$ cat config.mk
export PLATFORM = ihp-sg13g2
export DESIGN_NAME = column_window_assembler
export DESIGN_NICKNAME = d
export VERILOG_FILES = /design/src/rtl/column_window_assembler_pkg.sv /design/src/rtl/col_sum_tree.sv /design/src/rtl/column_window_assembler.sv
export SDC_FILE = /design/constraint.sdc
export NUM_CORES = 1
export LEC_CHECK = 0
export ABC_AREA = 0
export BUFFER_PORTS_ARGS = -buffer_cell sg13g2_buf_2
export CAP_MARGIN = 20
export CORE_MARGIN = 20
export CORE_UTILIZATION = 40
export CTS_CLUSTER_DIAMETER = 80
export DETAILED_ROUTE_END_ITERATION = 10
export PLACE_DENSITY_LB_ADDON = 0.25
export SLEW_MARGIN = 20
export SYNTH_ARGS = -nofsm -noshare
export SYNTH_HDL_FRONTEND = slang
export SYNTH_SLANG_ARGS = --single-unit
$ cat constraint.sdc
create_clock -name clk -period 5.2 [get_ports clk]
set_clock_uncertainty 0.2 [all_clocks]
set_input_delay 0.26 -clock clk [delete_from_list [all_inputs] [get_ports clk]]
set_output_delay 0.26 -clock clk [all_outputs]
set_load 0.1 [all_outputs]
$ cat src/rtl/column_window_assembler_pkg.sv
// Shared sizes and FSM encoding for the column window assembler.
// Imported by the top level and its testbench-facing defaults.
package column_window_assembler_pkg;

  localparam int CWA_K         = 3;
  localparam int CWA_PW        = 8;
  localparam int CWA_IMG_WIDTH = 8;
  localparam int CWA_OUT_ROWS  = 2;
  localparam int CWA_WIN_SUM_W =
    CWA_PW + $clog2(CWA_K * CWA_K);

  typedef enum logic [1:0] {
    IDLE = 2'd0,
    RUN  = 2'd1,
    DONE = 2'd2
  } cwa_state_t;

endpackage

$ cat src/rtl/col_sum_tree.sv
// Combinational adder of N unsigned IN_W-bit values.
// Used for per-column sums and for the final window sum.
module col_sum_tree #(
  parameter int N     = 3,
  parameter int IN_W  = 8,
  parameter int OUT_W = 10
) (
  input  logic [N*IN_W-1:0] i_data,
  output logic [OUT_W-1:0]  o_sum
);

  always_comb begin
    o_sum = '0;
    for (int i = 0; i < N; i++) begin
      o_sum = o_sum + OUT_W'(i_data[i*IN_W +: IN_W]);
    end
  end

endmodule

$ cat src/rtl/column_window_assembler.sv
// Builds K x K windows from a column stream and emits
// each window with its box sum, row and column index.
module column_window_assembler
  import column_window_assembler_pkg::*;
#(
  parameter int K           = CWA_K,
  parameter int PIXEL_WIDTH = CWA_PW,
  parameter int IMG_WIDTH   = CWA_IMG_WIDTH,
  parameter int OUT_ROWS    = CWA_OUT_ROWS,
  localparam int SUM_W  = PIXEL_WIDTH + $clog2(K * K),
  localparam int CW     = $clog2(IMG_WIDTH),
  localparam int RW     =
    (OUT_ROWS > 1) ? $clog2(OUT_ROWS) : 1,
  localparam int COL_W  = K * PIXEL_WIDTH,
  localparam int WIN_W  = K * COL_W
) (
  input  logic             clk,
  input  logic             rst_n,
  input  logic             start,
  input  logic             col_valid,
  input  logic [COL_W-1:0] col_data,
  input  logic             src_complete,
  output logic             win_valid,
  output logic [WIN_W-1:0] win_data,
  output logic [SUM_W-1:0] win_sum,
  output logic [RW-1:0]    win_row,
  output logic [CW-1:0]    win_col,
  output logic             busy,
  output logic             done,
  output logic             short_frame
);

  localparam int CSUM_W = PIXEL_WIDTH + $clog2(K);

  cwa_state_t r_state;
  cwa_state_t w_state_nxt;

  logic [CW-1:0]       r_cc;
  logic [RW-1:0]       r_rc;
  logic [WIN_W-1:0]    r_cols;
  logic                r_s1_valid;
  logic [WIN_W-1:0]    r_s1_win;
  logic [K*CSUM_W-1:0] r_s1_csum;
  logic [RW-1:0]       r_s1_row;
  logic [CW-1:0]       r_s1_col;

  logic                w_accept;
  logic                w_last;
  logic                w_win;
  logic                w_pipe_busy;
  logic [WIN_W-1:0]    w_next_cols;
  logic [K*CSUM_W-1:0] w_csum;
  logic [SUM_W-1:0]    w_win_sum;

  assign w_accept = (r_state == RUN) && col_valid;
  assign w_last   = w_accept
                 && (r_rc == RW'(OUT_ROWS - 1))
                 && (r_cc == CW'(IMG_WIDTH - 1));
  assign w_win    = w_accept && (r_cc >= CW'(K - 1));
  assign w_pipe_busy = r_s1_valid | win_valid;

  // Newest column enters at the top; slice 0 is the oldest.
  assign w_next_cols = {col_data, r_cols[WIN_W-1:COL_W]};

  for (genvar j = 0; j < K; j++) begin : g_col
    col_sum_tree #(
      .N     (K),
      .IN_W  (PIXEL_WIDTH),
      .OUT_W (CSUM_W)
    ) u_col_sum (
      .i_data (w_next_cols[j*COL_W +: COL_W]),
      .o_sum  (w_csum[j*CSUM_W +: CSUM_W])
    );
  end

  col_sum_tree #(
    .N     (K),
    .IN_W  (CSUM_W),
    .OUT_W (SUM_W)
  ) u_win_sum (
    .i_data (r_s1_csum),
    .o_sum  (w_win_sum)
  );

  always_comb begin
    w_state_nxt = r_state;
    unique case (r_state)
      IDLE: if (start) w_state_nxt = RUN;
      RUN: begin
        if (w_last || src_complete)
          w_state_nxt = DONE;
      end
      DONE: if (!w_pipe_busy) w_state_nxt = IDLE;
      default: w_state_nxt = IDLE;
    endcase
  end

  // DONE waits for the pipeline to drain before pulsing.
  assign busy = (r_state != IDLE);
  assign done = (r_state == DONE) && !w_pipe_busy;

  always_ff @(posedge clk or negedge rst_n) begin
    if (!rst_n) begin
      r_state     <= IDLE;
      r_cc        <= '0;
      r_rc        <= '0;
      short_frame <= 1'b0;
    end else begin
      r_state <= w_state_nxt;
      if (r_state == IDLE && start) begin
        r_cc        <= '0;
        r_rc        <= '0;
        short_frame <= 1'b0;
      end else if (w_accept) begin
        if (r_cc == CW'(IMG_WIDTH - 1)) begin
          r_cc <= '0;
          r_rc <= r_rc + 1'b1;
        end else begin
          r_cc <= r_cc + 1'b1;
        end
      end
      if (r_state == RUN && src_complete && !w_last)
        short_frame <= 1'b1;
    end
  end

  always_ff @(posedge clk or negedge rst_n) begin
    if (!rst_n) begin
      r_cols     <= '0;
      r_s1_valid <= 1'b0;
      r_s1_win   <= '0;
      r_s1_csum  <= '0;
      r_s1_row   <= '0;
      r_s1_col   <= '0;
    end else begin
      r_s1_valid <= w_win;
      if (w_accept) r_cols <= w_next_cols;
      if (w_win) begin
        r_s1_win  <= w_next_cols;
        r_s1_csum <= w_csum;
        r_s1_row  <= r_rc;
        r_s1_col  <= r_cc - CW'(K - 1);
      end
    end
  end

  always_ff @(posedge clk or negedge rst_n) begin
    if (!rst_n) begin
      win_valid <= 1'b0;
      win_data  <= '0;
      win_sum   <= '0;
      win_row   <= '0;
      win_col   <= '0;
    end else begin
      win_valid <= r_s1_valid;
      if (r_s1_valid) begin
        win_data <= r_s1_win;
        win_sum  <= w_win_sum;
        win_row  <= r_s1_row;
        win_col  <= r_s1_col;
      end
    end
  end

endmodule
==> results of run 1 <==
## synthesized netlist by cell type (all sizes together)
cell | n | area [um^2]
nand2b | 14 | 127
nor4 | 10 | 109
dfrbpq | 251 | 12300
a21oi | 40 | 363
or4 | 10 | 145
buf | 131 | 1180
or2 | 25 | 230
nand3 | 35 | 318
xnor2 | 79 | 1150
and3 | 18 | 229
a221oi | 12 | 174
o21ai | 118 | 1070
or3 | 11 | 142
a22oi | 24 | 260
nor3 | 38 | 359
nand3b | 13 | 165
and2 | 23 | 209
nand4 | 14 | 152
inv | 20 | 109
nor2 | 59 | 428
nor2b | 3 | 27.2
a21o | 29 | 368
and4 | 5 | 72.6
nand2 | 111 | 809
xor2 | 34 | 494
mux2 | 193 | 3500
## state kept, by name, indices dropped and copies added, names as in the netlist
name and cells:
r_s1_csum 30, r_cols 48, r_s1_valid 1, r_state 2, r_rc 1, r_cc 3, win_row 1, win_data 72
win_sum 12, r_s1_win 72, r_s1_row 1, r_s1_col 3, short_frame 1, win_valid 1, win_col 3
## metal layers
layer | GRT usage | wire [um] | share of wire
Metal5 | 0 | 0 | 0
Metal2 | 0.171 | 23900 | 0.53
Metal4 | 0 | 648 | 0.014
Metal3 | 0.120 | 20800 | 0.46
## through the flow
stage / area (um^2) / hold slack (ns) / setup WS [ns]
floorplan: 24500 / 0.00490 / 2.93
global placement: 25200 / 0.0694 / 2.66
detailed placement: 25200 / 0.0754 / 2.54
CTS: 27000 / 0.000703 / 2.52
global route: 27100 / 0.00196 / 2.29
finish: 27100 / 0.0353 / 2.54
## how the worst max path moves through the flow
stage | startpoint | to | slack, ns | depth (start not counted)
2_1_floorplan | r_s1_valid$_DFF_PN0_ | done | 2.93 | 4
3_3_place_gp | r_s1_csum[0]$_DFFE_PN0P_ | win_sum[10]$_DFFE_PN0P_ | 2.66 | 12
3_5_place_dp | r_s1_csum[0]$_DFFE_PN0P_ | win_sum[10]$_DFFE_PN0P_ | 2.54 | 12
4_1_cts | r_s1_csum[0]$_DFFE_PN0P_ | win_sum[10]$_DFFE_PN0P_ | 2.52 | 12
5_1_grt | r_s1_csum[0]$_DFFE_PN0P_ | win_sum[10]$_DFFE_PN0P_ | 2.29 | 12
6_report | r_s1_csum[0]$_DFFE_PN0P_ | win_sum[10]$_DFFE_PN0P_ | 2.54 | 12
## worst max-delay path, cell delays in order (launching register included)
cell	delay, ns
dfrbpq_1	0.18
buf_1	0.15
a22oi_1	0.15
or3_2	0.22
a22oi_1	0.10
o21ai_1	0.13
a21o_1	0.16
a221oi_1	0.32
o21ai_1	0.30
or3_1	0.21
a22oi_1	0.16
or4_1	0.16
nand4_1	0.08
## power by group
group	switching, mW	internal [mW]	total (mW)
logic	2.31	1.37	3.68
clock network	0.555	1.02	1.58
registers	0.474	3.68	4.15
## kinds of logic after synthesis
family,count (synthesis),synth area share
AO/OA/AOI/OAI,223,0.0913
buffers and inverters,151,0.0527
flip-flops,251,0.502
XOR/XNOR,113,0.0670
AND/OR/NAND/NOR,389,0.144
multiplexers,193,0.143
## layout make-up
| type | count | area share |
|---|---|---|
| multi-input cells | 918 | 0.403 |
| repair buffers | 240 | 0.0774 |
| clock inverters | 2 | 0.000603 |
| flip-flops and latches | 251 | 0.454 |
| inverters | 20 | 0.00402 |
| clock buffers | 41 | 0.0614 |
==> results.py, run 1 <==
metrics = {
    "layout": {
        "layout_commonest_cell": "dfrbpq_1",
        "synthToLayoutAreaGrowth_pct": 10.6,
        "final_util": 0.453,
        "regArea_um2": 12300,
        "final_cell_mix": "dfrbpq_1 (251), mux2_1 (193), buf_2 (120)",
        "insertedDiodeCount": 0,
        "finalNonFillerCells": 1472,
        "nNetsFinal": 1501,
        "fillers": 3464,
        "drive_gt1_frac": 0.114,
        "multi_input_area_um2": 10900,
    },
    "floorplan": {
        "die_h_um": 287,
        "fp.coreArea_um2": 59800,
        "initial_utilization": 0.409,
        "fp.dieW_um": 287,
        "dieArea_um2": 82600,
        "num_io_pins": 121,
        "rows": 64,
        "tapCellCount": 0,
    },
    "route": {
        "routed_wl_um": 45400,
        "drt_iter0_drc": 411,
        "drc": 0,
        "viasPerCell": 6.52,
        "first_pass_iters": 4,
        "num_vias": 9603,
        "wl_per_cell_um": 30.8,
        "ant_nets": 0,
    },
    "synth": {
        "yosysWarnings": 1,
        "synth-seq-cells": 251,
        "postSynthAreaPerCell_um2": 18.6,
        "seq_area_frac_synth": 0.502,
        "netlist_area_um2": 24500,
        "synth_cell_types": 34,
        "syn-num-nets": 1349,
        "syn_inst": 1320,
    },
    "placed_design": {
        "portBuffers": 120,
        "post-place-cells": 1414,
        "dp_hpwl_um": 35300,
        "gp_congestion": 0.513,
    },
    "clock_network": {
        "cts_buffer_depth": 3,
        "cts_hold_buffers": 11,
        "cts.clk_slew.worst_paths_ns": 0.03,
        "cts_resized": 0,
        "ctsHtreeMaxLevel": 3,
        "clk_latency_ns": 0.29,
        "postCtsSetupBuffers": 0,
        "cts_root_buffer": "buf_8",
        "cts_tree": "done",
        "clock_sink_count": 251,
        "cts_buffers": 41,
    },
    "worst_setup_path": {
        "crit_required_ns": 5.16,
        "r2r_end": "win_sum[10]$_DFFE_PN0P_",
        "r2r_start": "r_s1_csum[0]$_DFFE_PN0P_",
        "critPathLaunchType": "flop",
        "rrSetupSlack_ns": 2.54,
        "crit_arrival_ns": 2.62,
        "worst-path-max-fanout": 8,
        "worstRegToRegCells": 12,
        "worst_setup_path_end_kind": "flop",
        "path_class": "reg -> reg",
    },
    "sta": {
        "tns_ns": 0,
        "post-route-period-util": 0.512,
        "drv_slew": 0,
        "worst_slew_pin_slew_ns": 0.473,
        "slew_headroom": 0.811,
        "drv_fanout": 0,
        "min_period_ns": 2.66,
        "setup_viol": 0,
        "hold_violations": 0,
        "fmax_ghz": 0.376,
        "rsz0062_at_grt": "false",
    },
    "global_route": {
        "grt_max_degree": 9,
        "grt_first_pass_wirelength_um": 69600,
        "antenna_found_initial": 0,
        "grt_pass1_vias": 10000,
        "grt_overflow_total": 0,
        "gr-usage-all-layers": 0.0715,
    },
    "pwr": {
        "p_total_mw": 9.41,
        "peakVddDrop_v": 0.0127,
        "leakage_nw": 2220,
        "powerDensity_nw_per_um2": 348,
    },
    "min_path": {
        "hp-start": "col_data[17]",
        "min_to": "r_cols[65]$_DFFE_PN0P_",
        "hold_path_depth": 3,
        "hold_path.class": "in -> reg",
    },
    "run_status": {
        "outcome": "completed",
    },
    "job": {
        "maxCapViolCount": 0,
    },
}
No activity file was read; power rests on OpenSTA's default activity.
==> inputs of run 2 (changes only) <==
--- a/config.mk
+++ b/config.mk
@@ -5,7 +5,7 @@
 export SDC_FILE = /design/constraint.sdc
 export NUM_CORES = 1
 export LEC_CHECK = 0
-export ABC_AREA = 0
+export ABC_AREA = 1
 export BUFFER_PORTS_ARGS = -buffer_cell sg13g2_buf_2
 export CAP_MARGIN = 20
 export CORE_MARGIN = 20
==> constraint.sdc (replaced) <==
create_clock -name clk -period 2.3 [get_ports clk]
set_clock_uncertainty 0.2 [all_clocks]
set_input_delay 0.115 -clock clk [delete_from_list [all_inputs] [get_ports clk]]
set_output_delay 0.115 -clock clk [all_outputs]
set_load 0.1 [all_outputs]
==> run 2 against run 1 <==
Compared with the run above:
- routed wire length is 14% lower
- sequential power up 120%
- register-to-register slack got worse by 2.2 ns
- first-iteration DRC count shrank 35%
- area after synthesis decreased by 14%
- clock-buffer cell count unchanged
- critical endpoint is now r_s1_csum[28]$_DFFE_PN0P_
- largest cell class unchanged
- highest routed layer unchanged
==> results.py, run 2 <==
metrics = {
    "run_status": {
        "outcome": "completed",
    },
    "synth": {
        "synthFlopType": "dfrbpq_1",
        "yosysTopAreaCellShare": 0.583,
        "postSynthAreaPerCell_um2": 18.2,
        "synth.area.top_cells": "dfrbpq_1 (58%), mux2_1 (7.9%), nand2_1 (6.8%)",
        "yosysWarnings": 1,
        "synth_cell_types": 21,
        "post-synth-top-area-cell": "dfrbpq_1",
        "netlist_top_cells_count": "dfrbpq_1 (251), nand2_1 (198), o21ai_1 (130)",
        "synthMostInstantiatedCell": "dfrbpq_1",
        "syn-num-nets": 1186,
        "syn_inst": 1157,
        "netlist_area_um2": 21100,
        "seq_area_frac_synth": 0.583,
        "synth-seq-cells": 251,
    },
    "min_path": {
        "hold_path_depth": 2,
        "hp-start": "r_s1_win[48]$_DFFE_PN0P_",
        "min_to": "r_s1_win[48]$_DFFE_PN0P_",
        "hold_path.class": "reg -> reg",
    },
    "sta": {
        "post-route-period-util": 0.907,
        "worst_slew_pin_slew_ns": 0.254,
        "setup_viol": 0,
        "drv_slew": 0,
        "fmax_ghz": 0.480,
        "rsz0062_at_grt": "false",
        "hold_violations": 0,
        "min_period_ns": 2.09,
        "drv_fanout": 0,
        "tns_ns": 0,
        "slew_headroom": 0.899,
    },
    "layout": {
        "insertedDiodeCount": 0,
        "final_cell_mix": "dfrbpq_1 (251), nand2_1 (198), o21ai_1 (130)",
        "drive_gt1_frac": 0.164,
        "nNetsFinal": 1447,
        "reg_top3": "r_s1_win: 72 flops, win_data: 72 flops, r_cols: 48 flops",
        "final_util": 0.478,
        "stdcell_area_um2": 24900,
        "synthToLayoutAreaGrowth_pct": 17.9,
        "layout_commonest_cell": "dfrbpq_1",
        "fillers": 2996,
    },
    "route": {
        "ant_nets": 0,
        "num_vias": 8179,
        "wl_metal3_um": 18500,
        "routed_wl_um": 38900,
        "viasPerCell": 5.77,
        "dr_wl_metal4_um": 238,
        "drt_iter0_drc": 269,
        "drc": 0,
        "first_pass_iters": 4,
        "top_layer": "Metal4",
        "wl_per_cell_um": 27.4,
        "metal2Wirelength_um": 20200,
    },
    "global_route": {
        "grt_first_pass_wirelength_um": 60500,
        "grt_max_degree": 9,
        "antenna_found_initial": 0,
        "gr-usage-all-layers": 0.0709,
        "grt_pass1_vias": 8904,
        "grt_overflow_total": 0,
    },
    "pwr": {
        "combPwrFrac": 0.367,
        "p_total_mw": 20.2,
        "switching_power_mw": 6.91,
        "powerDensity_nw_per_um2": 812,
        "leakage_nw": 1860,
        "p_seq_frac": 0.457,
        "peakVddDrop_v": 0.0520,
        "switching_share": 0.342,
        "clkPwrFrac": 0.176,
        "intPower_mw": 13.3,
    },
    "worst_setup_path": {
        "worstRegToRegCells": 18,
        "startpoint": "col_data[9]",
        "r2r_start": "r_cols[33]$_DFFE_PN0P_",
        "path_class": "in -> reg",
        "crit_required_ns": 2.27,
        "crit_arrival_ns": 2.06,
        "worst_setup_path_end_kind": "flop",
        "worst-path-max-fanout": 3,
        "critPathLaunchType": "input pin",
        "r2r_end": "r_s1_csum[8]$_DFFE_PN0P_",
        "rrSetupSlack_ns": 0.33,
    },
    "clock_network": {
        "cts.clk_slew.worst_paths_ns": 0.02,
        "clock_sink_count": 251,
        "cts_tree": "done",
        "ctsHtreeMaxLevel": 3,
        "cts_buffers": 41,
        "cts_buffer_depth": 3,
        "clk_latency_ns": 0.29,
        "cts_root_buffer": "buf_8",
        "cts_resized": 0,
    },
    "floorplan": {
        "initial_utilization": 0.405,
        "dieArea_um2": 72700,
        "fp.coreArea_um2": 52000,
        "num_io_pins": 121,
        "fp.dieW_um": 270,
        "tapCellCount": 0,
        "rows": 60,
        "die_h_um": 270,
    },
    "placed_design": {
        "portBuffers": 120,
        "gp_congestion": 0.528,
        "dp_hpwl_um": 30700,
        "placed_cell_area_um2": 22700,
    },
    "job": {
        "maxCapViolCount": 0,
    },
}
run 2: metal layers:
layer / GRT usage / up-vias
Metal1: - / 4462
Metal2: 0.165 / 3680
Metal3: 0.123 / 37
Metal4: 0 / 0
Metal5: 0 / -
run 2: cell families (layout without fill, tap and decap cells):
| group | after synthesis | after routing | synth area share |
|---|---|---|---|
| mux | 92 | 92 | 0.0792 |
| buf+inv | 144 | 405 | 0.0411 |
| compound gates | 174 | 174 | 0.0754 |
| flops | 251 | 251 | 0.583 |
| xor+xnor | 95 | 95 | 0.0654 |
| simple gates | 401 | 401 | 0.156 |
run 2: area by class of cell:
type                    instances  area (um^2)  share of cell area
flip-flops and latches        251        12300               0.494
multi-input cells             762         7920               0.319
repair buffers                261         2420              0.0972
clock buffers                  41         1660              0.0669
inverters                     101          552              0.0222
clock inverters                 2         16.3            0.000657
run 2: worst max-delay path: stages:
cell and delay [ns]:
dlygate4sd3_1 0.37, buf_2 0.09, xnor2_1 0.12, o21ai_1 0.14, nand2_1 0.07, o21ai_1 0.09
xnor2_1 0.20, xnor2_1 0.16, nand2_2 0.08, nand2_2 0.05, nand2_1 0.05, nand2_1 0.06
nand2_2 0.06, nand2_2 0.04, nand2_2 0.06, nand2_2 0.04, nand2_2 0.05, nand2_2 0.04
nand2_2 0.05, nand2_1 0.04, o21ai_1 0.05
run 2: power by group through the flow:
stage	registers [mW]	clock network, mW	logic, mW
after global routing	9.41	3.75	8.12
after global placement	9.29	0	7.34
after detailed placement	9.31	0	7.40
after floorplan	10.8	0	4.14
final	9.22	3.56	7.41
after CTS	9.27	3.60	7.46
run 2: repair_timing:
action,CTS,global route
endpoints found under the hold margin,63,0
setup buffers,0,0
hold buffers,29,0
run 2: how the worst max path moves through the flow:
stage / to / slack [ns]
after CTS: r_s1_csum[28]$_DFFE_PN0P_ / 0.26
after detailed placement: r_s1_csum[28]$_DFFE_PN0P_ / 0.33
after global placement: win_sum[10]$_DFFE_PN0P_ / 0.36
final: r_s1_csum[28]$_DFFE_PN0P_ / 0.21
after global routing: r_s1_csum[28]$_DFFE_PN0P_ / 0.07
after floorplan: done / 0.48
run 2: metrics by stage:
step                      hold slack (ns)  cells  worst slack [ns]
after floorplan                  -0.00893   1157             0.476
after global placement             0.0823   1346             0.364
after detailed placement           0.0845   1346             0.327
after CTS                          0.0925   1418             0.261
after global routing                0.102   1418            0.0672
final                              0.0879   1418             0.215
